### config.mk
export PLATFORM = asap7
export DESIGN_NAME = coredma_cache_buf_ctrl
export DESIGN_NICKNAME = d
export VERILOG_FILES = /design/src/rtl/coredma_cache_pkg.sv /design/src/rtl/coredma_cache_obuf.sv /design/src/rtl/coredma_cache_buf_ctrl.sv
export SDC_FILE = /design/constraint.sdc
export NUM_CORES = 1
export LEC_CHECK = 0
export BUFFER_PORTS_ARGS = -buffer_cell BUFx2_ASAP7_75t_R
export CORE_ASPECT_RATIO = 0.7
export CORE_MARGIN = 1.2
export CORE_UTILIZATION = 30
export CORNER = TC
export DETAILED_ROUTE_END_ITERATION = 7
export PLACE_DENSITY = 0.64
export SLEW_MARGIN = 20
export SYNTH_ARGS = -nofsm -noshare
export SYNTH_HDL_FRONTEND = slang
export SYNTH_SLANG_ARGS = --single-unit
### constraint.sdc
# times in ps, capacitances in fF
create_clock -name clock -period 395 [get_ports clock]
set_input_delay 19.75 -clock clock [delete_from_list [all_inputs] [get_ports clock]]
set_output_delay 19.75 -clock clock [all_outputs]
set_load 2 [all_outputs]
### src/rtl/coredma_cache_pkg.sv
// Shared defaults and output-buffer state encoding for the CoreDMA cache controller.
package coredma_cache_pkg;

  localparam int DEF_WIDTH = 128;
  localparam int DEF_DEPTH = 128;
  localparam int DEF_AW    = $clog2(DEF_DEPTH);

  typedef enum logic [1:0] {
    OB_EMPTY = 2'd0,
    OB_ONE   = 2'd1,
    OB_TWO   = 2'd2
  } ob_state_e;

endpackage

### src/rtl/coredma_cache_obuf.sv
// Two-entry output buffer behind the 1-cycle RAM read port. A word arriving
// while the buffer is empty is presented straight to the drain side, so a
// streaming FIFO sees neither an extra cycle of latency nor a bubble.
module coredma_cache_obuf
  import coredma_cache_pkg::*;
#(
  parameter int WIDTH = DEF_WIDTH
) (
  input  logic             clk,
  input  logic             rst_n,
  input  logic             flush,
  input  logic             in_valid,
  input  logic [WIDTH-1:0] in_data,
  input  logic             out_ready,
  output logic             out_valid,
  output logic [WIDTH-1:0] out_data,
  output logic [1:0]       cnt
);

  ob_state_e        state, state_nxt;
  logic [WIDTH-1:0] head, tail;
  logic             pop, pop_reg, load;

  assign out_valid = (state != OB_EMPTY) | in_valid;
  assign out_data  = (state != OB_EMPTY) ? head : (in_valid ? in_data : '0);
  assign cnt       = state;

  // state register
  always_ff @(posedge clk or negedge rst_n) begin
    if (!rst_n) state <= OB_EMPTY;
    else        state <= state_nxt;
  end

  // next state: a pop only leaves the registers when they held the head;
  // a bypassed word taken on arrival never gets loaded
  always_comb begin
    pop       = out_valid & out_ready;
    pop_reg   = pop & (state != OB_EMPTY);
    load      = in_valid & ~((state == OB_EMPTY) & pop);
    state_nxt = state;
    case (state)
      OB_EMPTY: if (load) state_nxt = OB_ONE;
      OB_ONE: begin
        if (load & ~pop_reg)      state_nxt = OB_TWO;
        else if (~load & pop_reg) state_nxt = OB_EMPTY;
      end
      OB_TWO:   if (pop_reg) state_nxt = OB_ONE;
      default:  state_nxt = OB_EMPTY;
    endcase
    if (flush) state_nxt = OB_EMPTY;
  end

  // data registers; head is always the oldest word
  always_ff @(posedge clk or negedge rst_n) begin
    if (!rst_n) begin
      head <= '0;
      tail <= '0;
    end else if (!flush) begin
      case (state)
        OB_EMPTY: if (load) head <= in_data;
        OB_ONE: begin
          if (load & pop_reg) head <= in_data;
          else if (load)      tail <= in_data;
        end
        OB_TWO:   if (pop_reg) head <= tail;
        default: ;
      endcase
    end
  end

endmodule

### src/rtl/coredma_cache_buf_ctrl.sv
// Cache RAM sequencing: presents the dual-port cache as a FWFT FIFO between
// the DMA fill and drain sides. Owns pointers, RAM occupancy and read prefetch.
module coredma_cache_buf_ctrl
  import coredma_cache_pkg::*;
#(
  parameter int WIDTH = DEF_WIDTH,
  parameter int DEPTH = DEF_DEPTH,
  parameter int AW    = DEF_AW
) (
  input  logic             clock,
  input  logic             reset_n,
  input  logic             flush,
  input  logic             fill_valid,
  output logic             fill_ready,
  input  logic [WIDTH-1:0] fill_data,
  output logic             drain_valid,
  input  logic             drain_ready,
  output logic [WIDTH-1:0] drain_data,
  output logic [AW:0]      level,
  output logic             empty,
  output logic             full,
  output logic             ram_wen,
  output logic [AW-1:0]    ram_waddr,
  output logic [WIDTH-1:0] ram_wdata,
  output logic             ram_ren,
  output logic [AW-1:0]    ram_raddr,
  input  logic [WIDTH-1:0] ram_rdata
);

  localparam logic [AW:0] DEPTH_C = (AW+1)'(DEPTH);

  logic [AW-1:0] wptr, rptr;
  logic [AW:0]   ram_cnt;
  logic          rd_inflight;
  logic          rdy_en;
  logic [1:0]    obuf_cnt;
  logic          fill_hs;

  // rdy_en keeps fill_ready (and hence ram_wen) low while in reset
  assign fill_ready = rdy_en & (ram_cnt < DEPTH_C) & ~flush;
  assign fill_hs    = fill_valid & fill_ready;
  assign full       = rdy_en & ~fill_ready & ~flush;

  assign ram_wen    = fill_hs;
  assign ram_waddr  = wptr;
  assign ram_wdata  = fill_data;

  // at most two words downstream of the RAM, so the buffer can never overflow
  assign ram_ren    = (ram_cnt != '0) & ((obuf_cnt + {1'b0, rd_inflight}) < 2'd2) & ~flush;
  assign ram_raddr  = rptr;

  assign level = ram_cnt + (AW+1)'(rd_inflight) + (AW+1)'(obuf_cnt);
  assign empty = (level == '0);

  // fill side opens on the first edge after reset release
  always_ff @(posedge clock or negedge reset_n) begin
    if (!reset_n) rdy_en <= 1'b0;
    else          rdy_en <= 1'b1;
  end

  // pointers, RAM occupancy and read-in-flight flag
  always_ff @(posedge clock or negedge reset_n) begin
    if (!reset_n) begin
      wptr        <= '0;
      rptr        <= '0;
      ram_cnt     <= '0;
      rd_inflight <= 1'b0;
    end else if (flush) begin
      wptr        <= '0;
      rptr        <= '0;
      ram_cnt     <= '0;
      rd_inflight <= 1'b0;
    end else begin
      if (fill_hs) wptr <= wptr + AW'(1);
      if (ram_ren) rptr <= rptr + AW'(1);
      rd_inflight <= ram_ren;
      case ({fill_hs, ram_ren})
        2'b10:   ram_cnt <= ram_cnt + (AW+1)'(1);
        2'b01:   ram_cnt <= ram_cnt - (AW+1)'(1);
        default: ;
      endcase
    end
  end

  coredma_cache_obuf #(.WIDTH(WIDTH)) u_obuf (
    .clk       (clock),
    .rst_n     (reset_n),
    .flush     (flush),
    .in_valid  (rd_inflight),
    .in_data   (ram_rdata),
    .out_ready (drain_ready),
    .out_valid (drain_valid),
    .out_data  (drain_data),
    .cnt       (obuf_cnt)
  );

endmodule

==> results.md, run 1 <==
- Worst-path cell chain: INVx2 -> FAx1 -> INVx1 -> FAx1 -> OR3x1 -> OR2x2 -> XNOR2x2 -> OR5x1 -> NOR3x1 -> BUFx3
- Synth Register Bits: ~280
- Dominant synthesized flop cell: DFFASRHQNx1
- Setup Skew: between 9 and 10 ps
- H-tree lvl count: 1
- Worst-path clk slew: roughly 18 ps
- Drc violations: 0
- Post-synthesis cell type count: 35
- Vias in the first global route: roughly 18,000
- Simple-Gate Fraction of Synth Area: between 10% and 20%
- Req. time, crit path: 375 ps
- Violated checks: negative setup slack
- Die Y: ~25 um
- Xor and xnor area share after synthesis: under 10%
- Maximum VDD drop: about 6.2 mV
- Synth top area share: a little under half
- Min Tclk post-route: roughly 420 ps
- RSZ-0062 raised after global routing: true
- PwrDens: 14,200 nW/um2
- Ports: ~550
- Mapped Area: roughly 230 um2
- Sequential share of the synthesized area: 47.0%
- Initial DRC count: ~390
- Final WL: around 6100 um
- Filler instances: 3,477
- Initial Utilization: a little under a third
- Vias per cell: between 7 and 8
- Compound-Gate Fraction of Synth Area: between 20% and 30%
- Adder-Cell Fraction of Synth Area: less than 1%
- Longest Clk Path Bufs: 3
- Setup crit start kind: flop
- Avg Inst Size Synth: between 0.1 and 0.15 um2
- Max Slew Vio Count: 0
- Crit Path Class: flop to output pin
- Status: finished, violations left
- Worst hold path type: input pin to flop
- Die area: between 800 and 900 um2
- CP max FO: 3
- CTS tree: built
- Number of CTS-inserted buffers: 17
- Congestion Overflow GR: 0
- Setup-failing EPs final: 37
- Headroom to the max-slew limit: about 37%
- Worst Hold Path Cells: 5
- Die Width: 35.3 um
- Top cells by area, synth: DFFASRHQNx1 (47%), AO22x1 (7.6%), BUFx2 (7.3%), AOI21x1 (6.7%), OA211x2 (6.6%)
- Transition time of the tightest slew-check pin: 201 ps
- Worst EP arrival: 403 ps
- Tcrit/Tclk final: 107%
- Port-buffer cells: ~290
- Average wire per standard cell: about 2.3 um
- GRT Overall Usage: 7.68%
- Fmax: around 2.4 GHz
- DR vias: about 19,000
- Gpl congestion: roughly 0.56
- Clk Latency, worst-skew pair: ~90 ps
- Largest net degree at the start of global routing: 130
- P_leak: ~220 nW
- YS warnings: 1
- Largest family of logic cells by synthesized area: compound AO/OA/AOI/OAI gates
- Antenna Nets Post-Route: 0
- Post-DP HPWL: between 3000 and 4000 um
- Nets@finish: roughly 2,700
- Drt pass-1 iters: 4
- CP Capture Type: output pin
- Core area: 745 um2
- Fin util: 39.7%
- Post-Syn Instances: 1,599
- Ant diodes: 0
- Crit path max-delay cell type: DFFASRHQNx1
- Ys async rst share: between 90% and 100%
- TNS Setup: -640 ps
- Worst Reg-to-Reg Cells: 9
- Sink Count: approximately 280
- First-pass GRT wire length: 9170 um
- CTS root buf: BUFx8
- Area delta synth->final: 29.9%
- Fraction of layout instances using a drive strength above 1: between 40% and 50%
- Num rows: between 80 and 90
- Top cell by count, worst path: FAx1
- Final hold vios: 0
- Dominant cell type by area after synthesis: DFFASRHQNx1
- Largest stage delay on the critical path: between 60 and 70 ps
- Max-cap viol count: 0
- Final Worst Setup Slack: -27.6 ps
cells in the final DEF, fill, tap and decap left out, types with 2 or more instances in the layout:
cell type and instances:
AND2x2 13, AND3x1 17, AND4x1 3, AND5x1 2, AO21x1 136, AO21x2 2, AO22x1 113, AO22x2 18
AO32x1 2, AOI21x1 131, BUFx10 4, BUFx16f 18, BUFx2 693, BUFx3 60, BUFx6f 25, BUFx8 6
DFFASRHQNx1 282, FAx1 3, INVx1 158, INVx2 5, INVx3 2, NAND2x1 137, NOR2x1 134, OA211x2 128
OA21x2 6, OA31x2 2, OAI21x1 11, OR2x2 5, OR3x1 14, OR4x1 3, OR5x1 2, TIEHIx1 283
XNOR2x1 3, XNOR2x2 9, XOR2x2 2
metrics by stage:
stage / power (mW) / setup WS [ps] / hold slack [ps] / std cells / cell area, um2
finish: 4.20 / -27.6 / 4.31 / 2651 / 296
global route: 4.36 / -46.3 / 0.474 / 2651 / 296
CTS: 4.13 / -34.4 / 0.00645 / 2638 / 292
detailed placement: 3.27 / 7.87 / 31.5 / 2189 / 255
global placement: 3.24 / 12.0 / 31.4 / 2189 / 255
floorplan: 2.86 / 29.1 / -1.41 / 1881 / 240
kinds of logic (layout without fill, tap and decap cells):
kind of cell    after synthesis  count (layout)
compound gates              550             550
xor+xnor                     14              14
fa+ha+maj                     3               3
buf+inv                     414             973
flops                       282             282
other cells                   1             283
simple gates                335             335
worst paths after layout:
check                                startpoint                to  slack (ps)
worst max register to register    u_obuf.cnt[0]   u_obuf.head[61]         -27
worst min register to register  u_obuf.head[55]   u_obuf.head[55]          57
worst min-delay path             ram_rdata[101]  u_obuf.tail[101]           4
worst max-delay path                rd_inflight             empty         -28
max in group asynchronous               reset_n   u_obuf.head[59]         329
min in group asynchronous               reset_n   u_obuf.head[93]           8
cell usage after synthesis (2+ instances only):
cell type      n
AND2x2        13
AND3x1        17
AND4x1         3
AND5x1         2
AO21x1       137
AO22x1       131
AO32x1         2
AOI21x1      131
BUFx2        229
BUFx3         20
DFFASRHQNx1  282
FAx1           3
INVx1        161
INVx2          2
NAND2x1      138
NOR2x1       135
OA211x2      128
OA21x2         6
OA31x2         2
OAI21x1       11
OR2x2          5
OR3x1         14
OR4x1          3
OR5x1          2
XNOR2x1        3
XNOR2x2        9
XOR2x2         2
layer usage:
layer	vias up	global-route usage, %	routed length (um)
M7	-	0	0
M6	0	0.940	68
M5	122	1.54	272
M4	353	2.09	682
M3	1311	15.0	2790
M2	10300	18.4	2240
M1	6635	-	-
area by class of cell:
class | instances | area [um2] | area share [%]
tap | 211 | 6.15 | 2.08
sequential | 282 | 107 | 36.2
tie | 283 | 12.4 | 4.19
inverter | 164 | 7.28 | 2.46
timing repair buffer | 783 | 61.7 | 20.9
multi-input combinational | 902 | 95.2 | 32.2
clock buffer | 24 | 5.76 | 1.95
clock inverter | 2 | 0.160 | 0.0543
worst max-delay path: cells and delay by family (launching register included):
| family | cells | cell delay [ps] |
|---|---|---|
| AND/OR/NAND/NOR | 4 | 123 |
| buffers and inverters | 3 | 56 |
| adder cells (fa/ha/maj) | 2 | 43 |
| flip-flops | 1 | 66 |
| XOR/XNOR | 1 | 28 |
state kept, by name (all words and copies together) (netlist names):
signal       count
ram_cnt          8
ram_waddr        7
rd_inflight      1
u_obuf.tail    128
u_obuf.head    128
rdy_en           1
ram_raddr        7
u_obuf.cnt       2
report_power, final:
group | internal, mW | switching, mW
clock | 0.303 | 0.297
sequential | 1.42 | 0.285
combinational | 1.02 | 0.875
total | 2.74 | 1.46
repair_timing:
item	4_1_cts	5_1_grt
pin swaps	8	30
hold buffers	412	0
setup buffers	11	12
gates cloned	0	4
hold endpoints to repair	327	0
setup endpoints to repair	41	112
Power figures use the tool's default switching activity.
==> run 2: changes to the inputs <==
Settings changed: ABC_AREA set to 1, CORE_ASPECT_RATIO 0.7 to 1.25.
==> run 2 against run 1 <==
The run still ends with negative setup slack unresolved. Critical endpoint unchanged. Sequential cell count is the same. Synthesized area increased by 1.6%. Largest cell class unchanged. Highest routed layer unchanged. Register-to-register slack better by 42 ps. Design area rose by 3.1%. Clock power grew 9.0%. Maximum frequency decreased by 6.1%.
==> results.md, run 2 <==
- Headroom to the max-slew limit: about a quarter
- Top cell by count, worst path: NOR2x1
- Initial Utilization: about 30%
- Vias in the first global route: 18,100
- Max Slew Vio Count: 0
- Maximum VDD drop: roughly 3.8 mV
- Dominant cell type by area after synthesis: DFFASRHQNx1
- CP max FO: 2
- Synth Register Bits: approximately 280
- RR Endpoint: u_obuf.head[55]
- Final WL: 5990 um
- TNS Setup: -601 ps
- Filler instances: between 3,000 and 4,000
- Pre-CTS WS: 21.4 ps
- Die area: 910 um2
- Longest Clk Path Bufs: 3
- CP Capture Point: empty
- Transition time of the tightest slew-check pin: 245 ps
- Core area: 763 um2
- CTS root buf: BUFx8
- Fraction of layout instances using a drive strength above 1: about a third
- Congestion Overflow GR: 0
- Drt pass-1 iters: 4
- Port-buffer cells: 288
- Worst-path clk slew: about 24 ps
- Post-Syn Instances: between 1,500 and 2,000
- Hold Startpoint: ram_rdata[59]
- P_leak: 213 nW
- Average wire per standard cell: 2.10 um
- Reg2reg start: u_obuf.cnt[1]
- First-pass GRT wire length: approximately 9000 um
- Die Width: 27.2 um
- Die Y: between 30 and 40 um
- Dominant synthesized flop cell: DFFASRHQNx1
- Num rows: approximately 110
- Most common cell after layout, fill and taps aside: BUFx2
- Largest stage delay on the critical path: between 60 and 70 ps
- Area delta synth->final: 31.8%
- RSZ-0062 raised after global routing: true
- Req. time, crit path: around 380 ps
- Sequential share of the synthesized area: 46.2%
- Tcrit/Tclk final: 114%
- Avg Inst Size Synth: roughly 0.13 um2
- M4 WL post-DR: ~580 um
- Largest net degree at the start of global routing: 130
- Fmax: 2.22 GHz
- Fin util: 40.0%
- Crit path max-delay cell type: DFFASRHQNx1
- YS warnings: 1
- CTS tree: built
- Antenna Nets Post-Route: 0
- Simple-Gate Fraction of Synth Area: between 10% and 20%
- Crit Path Class: flop to output pin
- Compound-Gate Fraction of Synth Area: a little under a quarter
- Drc violations: 0
- Clk Latency, worst-skew pair: around 90 ps
- DRT M2 WL: between 2000 and 2500 um
- Xor and xnor area share after synthesis: ~1.0%
- Sink Count: ~280
- Worst hold path type: input pin to flop
- Switching share of power: a little under two fifths
- Final hold vios: 0
- H-tree lvl count: 1
- Violated checks: negative setup slack
- Post-DP HPWL: between 3000 and 4000 um
- DR vias: just under 20,000
- Status: finished, violations left
- Synth top area share: 46.2%
- Setup crit start kind: flop
- Clk pwr share: between 10% and 20%
- Final Worst Setup Slack: -55.2 ps
- GRT Overall Usage: 7.52%
- Ports: ~550
- Initial DRC count: roughly 420
- Synth cell count leaders: NOR2x1 (405), AO21x1 (396), DFFASRHQNx1 (282)
- Max-cap viol count: 0
- CP Capture Type: output pin
- Gpl congestion: 0.546
- Largest family of logic cells by synthesized area: compound AO/OA/AOI/OAI gates
- Post-synthesis cell type count: 32
- Most frequent cells in the layout: BUFx2 (659), NOR2x1 (402), AO21x1 (396)
- Cell with the most instances after synthesis: NOR2x1
- Register share of total power: 35.0%
- Nets@finish: slightly below 3,000
- R2R setup slack: 15 ps
- Ys async rst share: between 90% and 100%
- Biggest regs: u_obuf.head (128), u_obuf.tail (128), ram_cnt (8)
- Switch Pwr: 1.88 mW
- Number of CTS-inserted buffers: 17
- Setup Skew: around 7.8 ps
- Vias per cell: 6.74
- Min Tclk post-route: around 450 ps
- Adder-Cell Fraction of Synth Area: less than 1%
- Top cells by area, synth: DFFASRHQNx1 (46%), NOR2x1 (15%), AO21x1 (15%), BUFx2 (7.2%), AO32x1 (6.7%)
- Internal: ~3.1 mW
- Ant diodes: 0
- Setup-failing EPs final: 83
- Crit. Startpoint: rd_inflight
- Worst EP arrival: around 430 ps
- WL M3: about 3000 um
- Worst Reg-to-Reg Cells: 11
- Mapped Area: roughly 230 um2
- Combinational share of power: 52.0%
- Worst-path cell chain: INVx2 -> FAx1 -> INVx1 -> FAx1 -> NOR2x1 -> AND2x2 -> NAND2x2 -> NOR2x1 -> XOR2x2 -> OR5x1 -> NOR2x1 -> BUFx3
- PwrDens: 16,500 nW/um2
## run 2: cell count changes after synthesis, sizes merged, moves of 12 or more
cell / before / now
XOR2: 2 / 14
NAND2: 138 / 25
OR3: 14 / 2
AO32: 2 / 132
AO21: 138 / 396
AOI21: 131 / 4
NOR2: 135 / 407
OA211: 128 / 0
AO22: 131 / 2
## run 2: worst min path at each step
stage,endpoint,slack [ps],cells after the start
floorplan,ram_cnt[0],-1,0
global placement,u_obuf.head[47],37,1
detailed placement,u_obuf.head[47],39,1
CTS,u_obuf.tail[56],0.07,5
global route,u_obuf.head[10],0.3,5
finish,u_obuf.tail[59],0.9,5
## run 2: metrics by stage
stage,std cells,power [mW],hold WS (ps),area (um2)
after floorplan,2027,3.47,-1.41,244
after global placement,2335,3.89,36.7,257
after detailed placement,2335,3.92,38.7,257
after CTS,2837,4.86,0.0737,299
after global routing,2856,5.21,0.322,305
final,2856,5.02,0.916,305
## run 2: logic make-up after synthesis
group                      after synthesis
buffers and inverters                  430
AOI/OAI and AO/OA                      551
DFF                                    282
other                                    1
and+or+nand+nor                        463
xor gates and xnor gates                15
adders and majority gates                3
## run 2: area by class of cell
cell class | count | area (um2) | area share [%]
Clock inverter | 6 | 1.08 | 0.354
Tap cell | 228 | 6.65 | 2.18
Multi-Input combinational cell | 1032 | 97.0 | 31.8
Sequential cell | 282 | 107 | 35.1
Inverter | 170 | 7.63 | 2.50
Clock buffer | 24 | 6.23 | 2.04
Timing Repair Buffer | 831 | 67.0 | 22.0
Tie cell | 283 | 12.4 | 4.06
## run 2: worst max-delay path, delay by kind of cell, from the launching register on
kind | cells | cell delay, ps
flops | 1 | 65
buf+inv | 3 | 53
fa+ha+maj | 2 | 57
xor+xnor | 1 | 32
simple gates | 6 | 134
## run 2: routing by layer
metal | GRT usage (%) | part of all wire (%) | vias to the layer above
M7 | 0 | 0 | -
M6 | 0.335 | 0.35 | 0
M5 | 1.87 | 4.2 | 62
M4 | 1.47 | 9.6 | 391
M3 | 16.3 | 50 | 1258
M2 | 16.6 | 36 | 10400
M1 | - | - | 7102
## run 2: what timing repair did
item | CTS | global route
endpoints found under the setup margin | 102 | 143
gates cloned | 0 | 7
hold endpoints to repair | 336 | 1
hold buffers | 464 | 1
pin swaps | 5 | 12
setup buffers | 8 | 12
## run 2: power by group through the flow
stage | clock [mW] | combinational (mW) | sequential, mW
finish | 0.653 | 2.61 | 1.76
global route | 0.686 | 2.74 | 1.78
floorplan | 0 | 1.73 | 1.74
CTS | 0.664 | 2.44 | 1.76
detailed placement | 0 | 2.14 | 1.77
global placement | 0 | 2.12 | 1.77
==> run 3: changes to the inputs <==
Settings changed: GPL_TIMING_DRIVEN set to 0.
==> run 3 against run 2 <==
The run still ends with negative setup slack unresolved. Clock skew rose by 1.1 ps. Critical path depth grew 1. Worst setup slack got worse by 15 ps. Power increased by 1.8%. Register-to-register slack better by 9.7 ps. Routed wire length rose by 18%. Largest power group unchanged. Highest routed layer is now M5.
==> results.md, run 3 (same netlist as run 2, synthesis figures left out) <==
- Status: finished, violations left
- Violated checks: negative setup slack
- GRT Overall Usage: around 8.9%
- Most frequent cells in the layout: BUFx2 (1,063), NOR2x1 (405), AO21x1 (396)
- Final instance area: approximately 320 um2
- Setup crit start kind: flop
- Worst Reg-to-Reg Cells: 14
- Fraction of layout instances using a drive strength above 1: a little over 40%
- Drt pass-1 iters: 4
- Worst Hold Path Cells: 5
- Crit Path Class: flop to output pin
- Clk Latency, worst-skew pair: 89 ps
- Die Width: about 27 um
- Transition time of the tightest slew-check pin: a little over 200 ps
- Dpl cell area: 282 um2
- PwrDens: between 15,000 and 20,000 nW/um2
- RSZ-0062 raised after global routing: true
- Die Y: 33.4 um
- Antenna Nets Post-Route: 0
- Fmax: 2.15 GHz
- Final hold vios: 0
- RR Endpoint: ram_cnt[4]
- Congestion Overflow GR: 0
- Sink Count: 282
- Worst hold path type: input pin to flop
- Initial DRC count: about 330
- Max Slew Vio Count: 0
- Vias per cell: between 6 and 7
- Drc violations: 0
- CTS root buf: BUFx8
- Number of CTS-inserted buffers: 18
- Nets@finish: around 3,200
- Average wire per standard cell: 2.23 um
- Final WL: between 7000 and 8000 um
- Most common cell after layout, fill and taps aside: BUFx2
- Longest Clk Path Bufs: 3
- Headroom to the max-slew limit: 36.9%
- H-tree lvl count: 1
- Final hold slack: 4.39 ps
- Setup Skew: between 8 and 9 ps
- Gpl congestion: approximately 0.55
- Final Worst Setup Slack: -70.4 ps
- Pre-CTS WS: -6.70 ps
- Worst-path clk slew: about 19 ps
- Hold Path End: u_obuf.head[101]
- Filler instances: approximately 3,700
- Req. time, crit path: roughly 380 ps
- Die area: 910 um2
- TNS Setup: -175 ps
- Maximum VDD drop: between 3 and 4 mV
- Reg2reg start: rd_inflight
- Ant diodes: 0
- P_leak: roughly 230 nW
- First-pass GRT wire length: between 10,000 and 15,000 um
- Area delta synth->final: 40.5%
- Core area: approximately 760 um2
- Post-DP HPWL: around 5000 um
- Initial Utilization: between 30% and 40%
- Largest net degree at the start of global routing: 85
- Hold Startpoint: ram_rdata[101]
- Max-cap viol count: 0
- Port-buffer cells: 416
- CP Capture Type: output pin
- CP max FO: 2
- Vias in the first global route: slightly below 20,000
- Biggest regs: u_obuf.head (128), u_obuf.tail (128), ram_cnt (8)
- Num rows: around 110
- R2R setup slack: 25 ps
- Min Tclk post-route: between 400 and 500 ps
- Setup-failing EPs final: 5
- Ports: about 550
- CTS tree: built
- DR vias: just over 20,000
- Tcrit/Tclk final: 118%
- Worst EP arrival: 446 ps
-- run 3: final cells by class --
| cell class | count | area [um2] | area share [%] |
|---|---|---|---|
| buffer | 260 | 20.8 | 6.41 |
| clock buffer | 28 | 7.01 | 2.16 |
| clock inverter | 3 | 0.539 | 0.166 |
| inverter | 170 | 7.60 | 2.34 |
| multi-input combinational | 1032 | 96.8 | 29.8 |
| sequential | 282 | 107 | 32.9 |
| tap | 228 | 6.65 | 2.05 |
| tie | 283 | 12.4 | 3.81 |
| timing repair buffer | 877 | 66.2 | 20.4 |
-- run 3: worst max-delay path, cell delays in order (launching register included) --
cell and delay (ps):
DFFASRHQNx1 63, BUFx6f 23, INVx5 7, FAx1 21
INVx1 18, FAx1 35, NOR2x1 21, AND2x2 27
NAND2x1 15, BUFx3 22, XOR2x2 28, OR5x1 44
NOR2x1 12, BUFx3 20
-- run 3: repair_timing --
action / CTS / global route
hold endpoints to repair: 348 / 3
setup buffers: 9 / 5
pin swaps: 8 / 7
gates resized for setup: 41 / 18
cloned: 1 / 1
hold buffers: 439 / 3
endpoints found under the setup margin: 105 / 126
-- run 3: stage by stage --
step | power (mW) | std cells | utilization (%)
floorplan | 3.47 | 2027 | -
finish | 5.11 | 3163 | 42.6
global route | 5.30 | 3163 | 42.6
global placement | 4.06 | 2671 | 36.8
CTS | 5.09 | 3155 | 42.4
detailed placement | 4.08 | 2675 | 37.0
-- run 3: power breakdown --
group / switching (mW) / internal [mW]
clock network: 0.311 / 0.373
logic: 1.28 / 1.39
registers: 0.338 / 1.42
total: 1.93 / 3.18
-- run 3: worst max path at each step --
stage	startpoint	to	slack [ps]	cells past startpoint
finish	rd_inflight	empty	-70	13
floorplan	ram_cnt[0]	empty	28	11
global placement	reset_n	u_obuf.head[119]	-179	1
global route	rd_inflight	empty	-93	13
detailed placement	ram_cnt[0]	empty	-7	12
CTS	u_obuf.cnt[0]	empty	-78	13
-- run 3: layer usage --
layer	global-route usage (%)	routed length [um]	vias to the layer above
M1	-	-	7716
M3	19.3	3530	1552
M5	2.03	271	0
M7	0	0	-
M2	19.2	2420	11000
M4	2.48	812	283
M6	0	0	0
